`config.mk`:
```
export PLATFORM = ihp-sg13g2
export DESIGN_NAME = sram_sp_arbiter
export DESIGN_NICKNAME = d
export VERILOG_FILES = /design/src/rtl/sram_arb_pkg.sv /design/src/rtl/sram_arb_rsp_slot.sv /design/src/rtl/sram_sp_arbiter.sv
export SDC_FILE = /design/constraint.sdc
export NUM_CORES = 1
export LEC_CHECK = 0
export ABC_AREA = 1
export BUFFER_PORTS_ARGS = -buffer_cell sg13g2_buf_2
export CORE_AREA = 20 20 152 155
export CTS_CLUSTER_DIAMETER = 120
export CTS_CLUSTER_SIZE = 5
export DETAILED_ROUTE_END_ITERATION = 8
export DIE_AREA = 0 0 172 175
export MAX_ROUTING_LAYER = Metal4
export PLACE_DENSITY_LB_ADDON = 0.05
export REMOVE_ABC_BUFFERS = 1
export SLEW_MARGIN = 15
export SYNTH_ARGS = -nofsm -noshare
export SYNTH_HDL_FRONTEND = slang
export SYNTH_SLANG_ARGS = --single-unit
```
`constraint.sdc`:
```
create_clock -name CLK -period 1 [get_ports CLK]
set_input_delay 0.05 -clock CLK [delete_from_list [all_inputs] [get_ports CLK]]
set_output_delay 0.05 -clock CLK [all_outputs]
set_load 0.02 [all_outputs]
```
`src/rtl/sram_arb_pkg.sv`:
```
// rtl/sram_arb_pkg.sv - shared constants and types for the single-port SRAM arbiter
// Contents:
//   ADDR_W, DATA_W, BEN_W, NUM_PORTS : macro geometry and requester count
//   BEN_IDLE                         : active-low byte-enable value that masks every byte
//   acc_e                            : access type carried by a granted request
package sram_arb_pkg;

  localparam int ADDR_W    = 13;
  localparam int DATA_W    = 32;
  localparam int BEN_W     = DATA_W / 8;
  localparam int NUM_PORTS = 2;

  localparam logic [BEN_W-1:0] BEN_IDLE = '1;

  typedef enum logic {
    ACC_READ  = 1'b0,
    ACC_WRITE = 1'b1
  } acc_e;

endpackage

```
`src/rtl/sram_arb_rsp_slot.sv`:
```
// rtl/sram_arb_rsp_slot.sv - per-port read response slot (in-flight flag + one-entry buffer)
// Ports:
//   clk, rstn   : clock, synchronous active-low reset
//   rd_accept   : a read from this port is accepted on the current edge
//   rsp_ready   : requester consumes the presented response
//   sram_q      : macro read data, valid in the cycle after the accepting edge
//   slot_free   : a new read may be accepted this cycle
//   rsp_valid   : response presented to the requester
//   rsp_rdata   : response data (buffer first, then live macro data)
module sram_arb_rsp_slot #(
  parameter int DATA_W = 32
) (
  input  logic              clk,
  input  logic              rstn,
  input  logic              rd_accept,
  input  logic              rsp_ready,
  input  logic [DATA_W-1:0] sram_q,
  output logic              slot_free,
  output logic              rsp_valid,
  output logic [DATA_W-1:0] rsp_rdata
);

  logic              inflight_q, inflight_d;
  logic              full_q, full_d;
  logic [DATA_W-1:0] buf_q, buf_d;

  always_comb begin
    inflight_d = rd_accept;
    full_d     = full_q;
    buf_d      = buf_q;
    if (full_q) begin
      if (rsp_ready) begin
        full_d = 1'b0;
      end
    end else if (inflight_q && !rsp_ready) begin
      // Macro output is only valid for one cycle; park it until consumed.
      full_d = 1'b1;
      buf_d  = sram_q;
    end
  end

  always_ff @(posedge clk) begin
    if (!rstn) begin
      inflight_q <= 1'b0;
      full_q     <= 1'b0;
      buf_q      <= '0;
    end else begin
      inflight_q <= inflight_d;
      full_q     <= full_d;
      buf_q      <= buf_d;
    end
  end

  // A read may follow immediately if the current response leaves this cycle.
  assign slot_free = !full_q && (!inflight_q || rsp_ready);

  // Reset is synchronous, so the flags still hold old state during the
  // reset cycle; gate the outputs so no stale response escapes.
  assign rsp_valid = rstn && (full_q || inflight_q);

  always_comb begin
    rsp_rdata = '0;
    if (rstn) begin
      if (full_q) begin
        rsp_rdata = buf_q;
      end else if (inflight_q) begin
        rsp_rdata = sram_q;
      end
    end
  end

endmodule

```
`src/rtl/sram_sp_arbiter.sv`:
```
// rtl/sram_sp_arbiter.sv - two-port arbiter/sequencer for a single-port byte-enable SRAM macro
// Port 0 = instruction fetch, port 1 = data. One access per cycle to the macro.
// Option macro SRAM_ARB_RR_EN: defined = round-robin arbitration with a 1-bit
// preferred-port pointer; undefined = fixed priority, port 1 over port 0.
// Ports:
//   CLK, RSTn                    : clock, synchronous active-low reset
//   Pn_REQ_VALID/READY           : request handshake (READY combinational)
//   Pn_REQ_WRITE/ADDR/BE/WDATA   : request payload (BE active-high, writes only)
//   Pn_RSP_VALID/READY/RDATA     : read response handshake, one-cycle latency
//   SRAM_CEN/GWEN/BEN            : active-low macro controls
//   SRAM_A/D/Q                   : macro address, write data, read data
module sram_sp_arbiter #(
  parameter int ADDR_W = sram_arb_pkg::ADDR_W,
  parameter int DATA_W = sram_arb_pkg::DATA_W
) (
  input  logic                CLK,
  input  logic                RSTn,
  input  logic                P0_REQ_VALID,
  output logic                P0_REQ_READY,
  input  logic                P0_REQ_WRITE,
  input  logic [ADDR_W-1:0]   P0_REQ_ADDR,
  input  logic [DATA_W/8-1:0] P0_REQ_BE,
  input  logic [DATA_W-1:0]   P0_REQ_WDATA,
  output logic                P0_RSP_VALID,
  input  logic                P0_RSP_READY,
  output logic [DATA_W-1:0]   P0_RSP_RDATA,
  input  logic                P1_REQ_VALID,
  output logic                P1_REQ_READY,
  input  logic                P1_REQ_WRITE,
  input  logic [ADDR_W-1:0]   P1_REQ_ADDR,
  input  logic [DATA_W/8-1:0] P1_REQ_BE,
  input  logic [DATA_W-1:0]   P1_REQ_WDATA,
  output logic                P1_RSP_VALID,
  input  logic                P1_RSP_READY,
  output logic [DATA_W-1:0]   P1_RSP_RDATA,
  output logic                SRAM_CEN,
  output logic                SRAM_GWEN,
  output logic [DATA_W/8-1:0] SRAM_BEN,
  output logic [ADDR_W-1:0]   SRAM_A,
  output logic [DATA_W-1:0]   SRAM_D,
  input  logic [DATA_W-1:0]   SRAM_Q
);

  import sram_arb_pkg::*;

  localparam int BW = DATA_W / 8;

  logic slot_free0, slot_free1;
  logic elig0, elig1;
  logic gnt_vld, gnt_port;
  acc_e gnt_acc;

  // Writes bypass the slot check: they produce no response.
  assign elig0 = RSTn && P0_REQ_VALID && (P0_REQ_WRITE || slot_free0);
  assign elig1 = RSTn && P1_REQ_VALID && (P1_REQ_WRITE || slot_free1);

`ifdef SRAM_ARB_RR_EN
  logic ptr_q, ptr_d;

  always_comb begin
    gnt_vld  = elig0 || elig1;
    gnt_port = elig1 && !elig0;
    ptr_d    = ptr_q;
    // Only contested grants move the pointer.
    if (elig0 && elig1) begin
      gnt_port = ptr_q;
      ptr_d    = ~ptr_q;
    end
  end

  always_ff @(posedge CLK) begin
    if (!RSTn) begin
      ptr_q <= 1'b0;
    end else begin
      ptr_q <= ptr_d;
    end
  end
`else
  always_comb begin
    gnt_vld  = elig0 || elig1;
    gnt_port = elig1;
  end
`endif

  assign P0_REQ_READY = gnt_vld && !gnt_port;
  assign P1_REQ_READY = gnt_vld && gnt_port;

  always_comb begin
    SRAM_CEN  = 1'b1;
    SRAM_GWEN = 1'b1;
    SRAM_BEN  = {BW{1'b1}};
    SRAM_A    = '0;
    SRAM_D    = '0;
    gnt_acc   = ACC_READ;
    if (gnt_vld) begin
      SRAM_CEN = 1'b0;
      if (gnt_port) begin
        gnt_acc = P1_REQ_WRITE ? ACC_WRITE : ACC_READ;
        SRAM_A  = P1_REQ_ADDR;
        if (gnt_acc == ACC_WRITE) begin
          SRAM_GWEN = 1'b0;
          SRAM_BEN  = ~P1_REQ_BE;
          SRAM_D    = P1_REQ_WDATA;
        end
      end else begin
        gnt_acc = P0_REQ_WRITE ? ACC_WRITE : ACC_READ;
        SRAM_A  = P0_REQ_ADDR;
        if (gnt_acc == ACC_WRITE) begin
          SRAM_GWEN = 1'b0;
          SRAM_BEN  = ~P0_REQ_BE;
          SRAM_D    = P0_REQ_WDATA;
        end
      end
    end
  end

  sram_arb_rsp_slot #(.DATA_W(DATA_W)) u_slot0 (
    .clk       (CLK),
    .rstn      (RSTn),
    .rd_accept (P0_REQ_READY && !P0_REQ_WRITE),
    .rsp_ready (P0_RSP_READY),
    .sram_q    (SRAM_Q),
    .slot_free (slot_free0),
    .rsp_valid (P0_RSP_VALID),
    .rsp_rdata (P0_RSP_RDATA)
  );

  sram_arb_rsp_slot #(.DATA_W(DATA_W)) u_slot1 (
    .clk       (CLK),
    .rstn      (RSTn),
    .rd_accept (P1_REQ_READY && !P1_REQ_WRITE),
    .rsp_ready (P1_RSP_READY),
    .sram_q    (SRAM_Q),
    .slot_free (slot_free1),
    .rsp_valid (P1_RSP_VALID),
    .rsp_rdata (P1_RSP_RDATA)
  );

endmodule

```
==> flow_metrics.py <==
metrics = {
    "die": {
        "count_of_standard_cell_rows": 35,
        "die-area_um2": 30100,
        "ios": 257,
        "starting_density_of_the_core": 0.4780,
        "coreArea_um2": 17400,
        "die_width_um": 172,
        "fp.dieH_um": 175,
        "nWellTaps": 0,
    },
    "synth": {
        "synth_compound_gate_area_share": 0.2952,
        "synthesis.area_per_instance_um2": 13.06,
        "synth_simple_gate_area_share": 0.1665,
        "synth_comb_area_leader": "compound AO/OA/AOI/OAI gates",
        "synth.lib_cells_used.distinct": 20,
        "synthMuxAreaShare": 0,
        "ys_warns": 1,
        "xor_xnor_fraction_of_synth_area": 0,
        "synth.ff_latch_count": 68,
        "syn-instance-count": 637,
        "synth_area_um2": 8317,
        "yosysSeqAreaShare": 0.4006,
    },
    "setup_path": {
        "reg2reg_slack_ns": -0.30,
        "crit_slowest_cell": "sg13g2_dfrbpq_2",
        "worst_setup_path_endpoint": "SRAM_D[0]",
        "worstSetupStartpoint": "u_slot1.full_q$_SDFF_PN0_",
        "arrival_ns": 1.34,
        "worst_r2r_path_depth": 12,
        "r2r-end": "u_slot1.buf_q[4]$_SDFFE_PN0P_",
        "crit_path_max_fanout": 5,
        "crit_path_cell_trace": "inv_4 > nand2_2 > nand3_1 > nand2_2 > buf_8 > buf_16 > nand3_1 > a21oi_2 > buf_8",
        "worstSetupEndpointType": "primary output",
        "worst_setup_path_start_kind": "flip-flop",
        "r2r-start": "u_slot1.full_q$_SDFF_PN0_",
        "critical-path-max-stage-delay_ns": 0.20,
        "required_ns": 0.95,
        "crit_type": "flip-flop to primary output",
    },
    "timing": {
        "skew_ns": 0.002725,
        "final-setup-viol-count": 181,
        "min_setup_slack_post_route_ns": -0.3917,
        "timing.final.crit_share": 1.392,
        "worstMarginPinSlew_ns": 0.1980,
        "fmaxAchievable_mhz": 718.5,
        "period_minus_slack_ns": 1.392,
        "pins_over_their_fanout_limit": 1,
        "rsz0062_at_grt": "yes",
        "final_count_of_hold_timing_violations": 0,
        "maxSlewViolCount": 0,
        "slew-limit-headroom": 0.9210,
        "fin_tns_setup_ns": -40.55,
    },
    "clock_tree": {
        "clock_pin_slew_worst_setup_and_hold_paths_ns": 0.03,
        "clock_sink_count": 68,
        "clockRootBuffer": "sg13g2_buf_4",
        "cts_tree": "done",
        "htree_levels": 4,
        "cts-buffers-inserted": 17,
        "buffer_levels_on_the_longest_clock_path": 2,
        "worstSkewPairLatency_ns": 0.33,
    },
    "drt": {
        "initialDrtViolationCount": 347,
        "drt_pass1_iterations": 5,
        "via_count": 6096,
        "finalWirelength_mm": 28.89,
        "wl_per_cell_um": 26.10,
        "via_per_inst": 5.507,
        "route.detailed.drc": 0,
        "route.antenna.remaining_nets": 0,
    },
    "placed_design": {
        "dpl.cell_count": 1004,
        "dp_hpwl_mm": 20.72,
        "placement.cell_area_um2": 11670,
        "dpl_worst_slack_ns": -0.03125,
        "buffer_ports.inserted": 256,
        "gp_congestion": 0.8305,
    },
    "finish": {
        "insertedDiodeCount": 0,
        "final.fill_count": 601,
        "drive_gt1_frac": 0.3803,
        "post-route-cell-area_um2": 14600,
        "area_delta_synth_final_pct": 75.55,
        "post_layout_nonfiller_instances": 1107,
        "layout.nets": 1235,
        "finalCoreUtilization": 0.8391,
    },
    "global_route": {
        "grt_max_degree": 17,
        "grt_pass1_wl_mm": 41.87,
        "grtUsageTotal": 0.1698,
        "antenna_found_initial": 0,
        "grt_pass1_vias": 6082,
        "grt.overflow.total": 0,
    },
    "job": {
        "maxCapViolations": 0,
    },
    "power_and_ir_drop": {
        "p_leak_uw": 0.3493,
        "cellPowerDensity_nw_per_um2": 501.5,
        "vdd.ir_drop.worst_uv": 13390,
    },
    "hold_path": {
        "hold_path_class": "primary input to flip-flop",
    },
    "status": {
        "failed_checks": "max-fanout violations, negative setup slack",
        "status": "finished, violations left",
    },
}
==> area by class of cell <==
type	instances	area, um2	area share
Timing Repair Buffer	435	5891	0.4035
Multi-Input combinational cell	418	3915	0.2682
Sequential cell	68	3335	0.2284
Inverter	89	508.0	0.03480
Tie cell	68	493.5	0.03380
Clock buffer	17	391.9	0.02684
Clock inverter	12	65.32	0.004474
==> state kept, by name, indices dropped and copies added (netlist names) <==
signal,count
u_slot0.inflight_q,1
u_slot0.full_q,1
u_slot1.inflight_q,1
u_slot0.buf_q,32
u_slot1.full_q,1
u_slot1.buf_q,32
==> how the worst min path moves through the flow <==
stage / from / end / slack, ns / cells past startpoint
2_1_floorplan: P0_REQ_WRITE / u_slot0.inflight_q$_SDFF_PN0_ / 0.11 / 1
3_3_place_gp: P1_REQ_WRITE / u_slot1.inflight_q$_SDFF_PN0_ / 0.18 / 2
3_5_place_dp: P1_REQ_WRITE / u_slot1.inflight_q$_SDFF_PN0_ / 0.18 / 2
4_1_cts: P0_REQ_WRITE / u_slot0.inflight_q$_SDFF_PN0_ / 0.08 / 3
5_1_grt: P0_REQ_WRITE / u_slot0.inflight_q$_SDFF_PN0_ / 0.1 / 3
6_report: P0_REQ_WRITE / u_slot0.inflight_q$_SDFF_PN0_ / 0.10 / 3
==> metal layers <==
layer,vias up,global-route usage,wire [um]
Metal5,-,-,0
Metal4,0,0.001784,1167
Metal3,224,0.2095,13600
Metal2,2811,0.2878,14130
Metal1,3061,-,-
==> stage by stage <==
step | hold WS [ns] | power, uW
after floorplan | 0.1059 | 4262
after global placement | 0.1821 | 4845
after detailed placement | 0.1817 | 4869
after CTS | 0.08097 | 7194
after global routing | 0.09698 | 7562
final | 0.1045 | 7323
==> kinds of logic (layout without fill, tap and decap cells) <==
group	count (synthesis)	count (layout)
simple gates	178	178
flops	68	68
compound gates	240	240
buf+inv	150	553
other cells	1	68
==> cells in the mapped netlist <==
library cell      n  area share
sg13g2_nand2_1   59       0.051
sg13g2_nand2b_1   2      0.0022
sg13g2_a21oi_1   68       0.074
sg13g2_o21ai_1   78       0.085
sg13g2_nor3_1     2      0.0022
sg13g2_nor2_2     3      0.0039
sg13g2_buf_4      7       0.012
sg13g2_buf_1     28       0.024
sg13g2_nand3_1   35       0.038
sg13g2_nor2b_1    2      0.0022
sg13g2_a22oi_1   64       0.084
sg13g2_inv_4      2      0.0026
sg13g2_a21oi_2   30       0.052
sg13g2_buf_2     19       0.021
sg13g2_nor2_1    73       0.064
sg13g2_dfrbpq_1  68        0.40
sg13g2_inv_1     87       0.057
sg13g2_buf_8      7       0.020
sg13g2_nand2_2    2      0.0026
sg13g2_tiehi      1     0.00087
==> critical path, delay by kind of cell (launching register included) <==
kind,cells,cell delay [ns]
buffers and inverters,4,0.30
DFF,1,0.20
and+or+nand+nor,4,0.35
AOI/OAI and AO/OA,1,0.16
==> what timing repair did <==
action	CTS	global route
setup buffers	22	21
endpoints found under the hold margin	67	0
pin swaps	12	40
gates resized for setup	94	60
setup endpoints to repair	121	181
hold buffers	35	0
==> layout by cell type, fill, tap and decap left out <==
master / netlist / routed
sg13g2_inv_4: 2 / 1
sg13g2_buf_4: 7 / 18
sg13g2_buf_16: 0 / 20
sg13g2_inv_1: 87 / 96
sg13g2_dfrbpq_1: 68 / 66
sg13g2_o21ai_1: 78 / 78
sg13g2_dlygate4sd3_1: 0 / 35
sg13g2_a21oi_2: 30 / 36
sg13g2_nand2b_1: 2 / 1
sg13g2_buf_1: 28 / 55
sg13g2_dfrbpq_2: 0 / 2
sg13g2_nor2b_1: 2 / 2
sg13g2_nor3_1: 2 / 2
sg13g2_nand2_1: 59 / 57
sg13g2_nand3_1: 35 / 35
sg13g2_buf_2: 19 / 241
sg13g2_nor2_2: 3 / 11
sg13g2_inv_8: 0 / 1
sg13g2_tiehi: 1 / 68
sg13g2_inv_2: 0 / 3
sg13g2_a21oi_1: 68 / 62
sg13g2_nand2_2: 2 / 4
sg13g2_nor2_1: 73 / 65
sg13g2_nand2b_2: 0 / 1
sg13g2_buf_8: 7 / 83
sg13g2_a22oi_1: 64 / 64
==> power breakdown <==
group	internal, uW	switching (uW)
Combinational	782	694
Clock	1240	789
Sequential	3790	28.6
No activity file was read; power rests on OpenSTA's default activity.
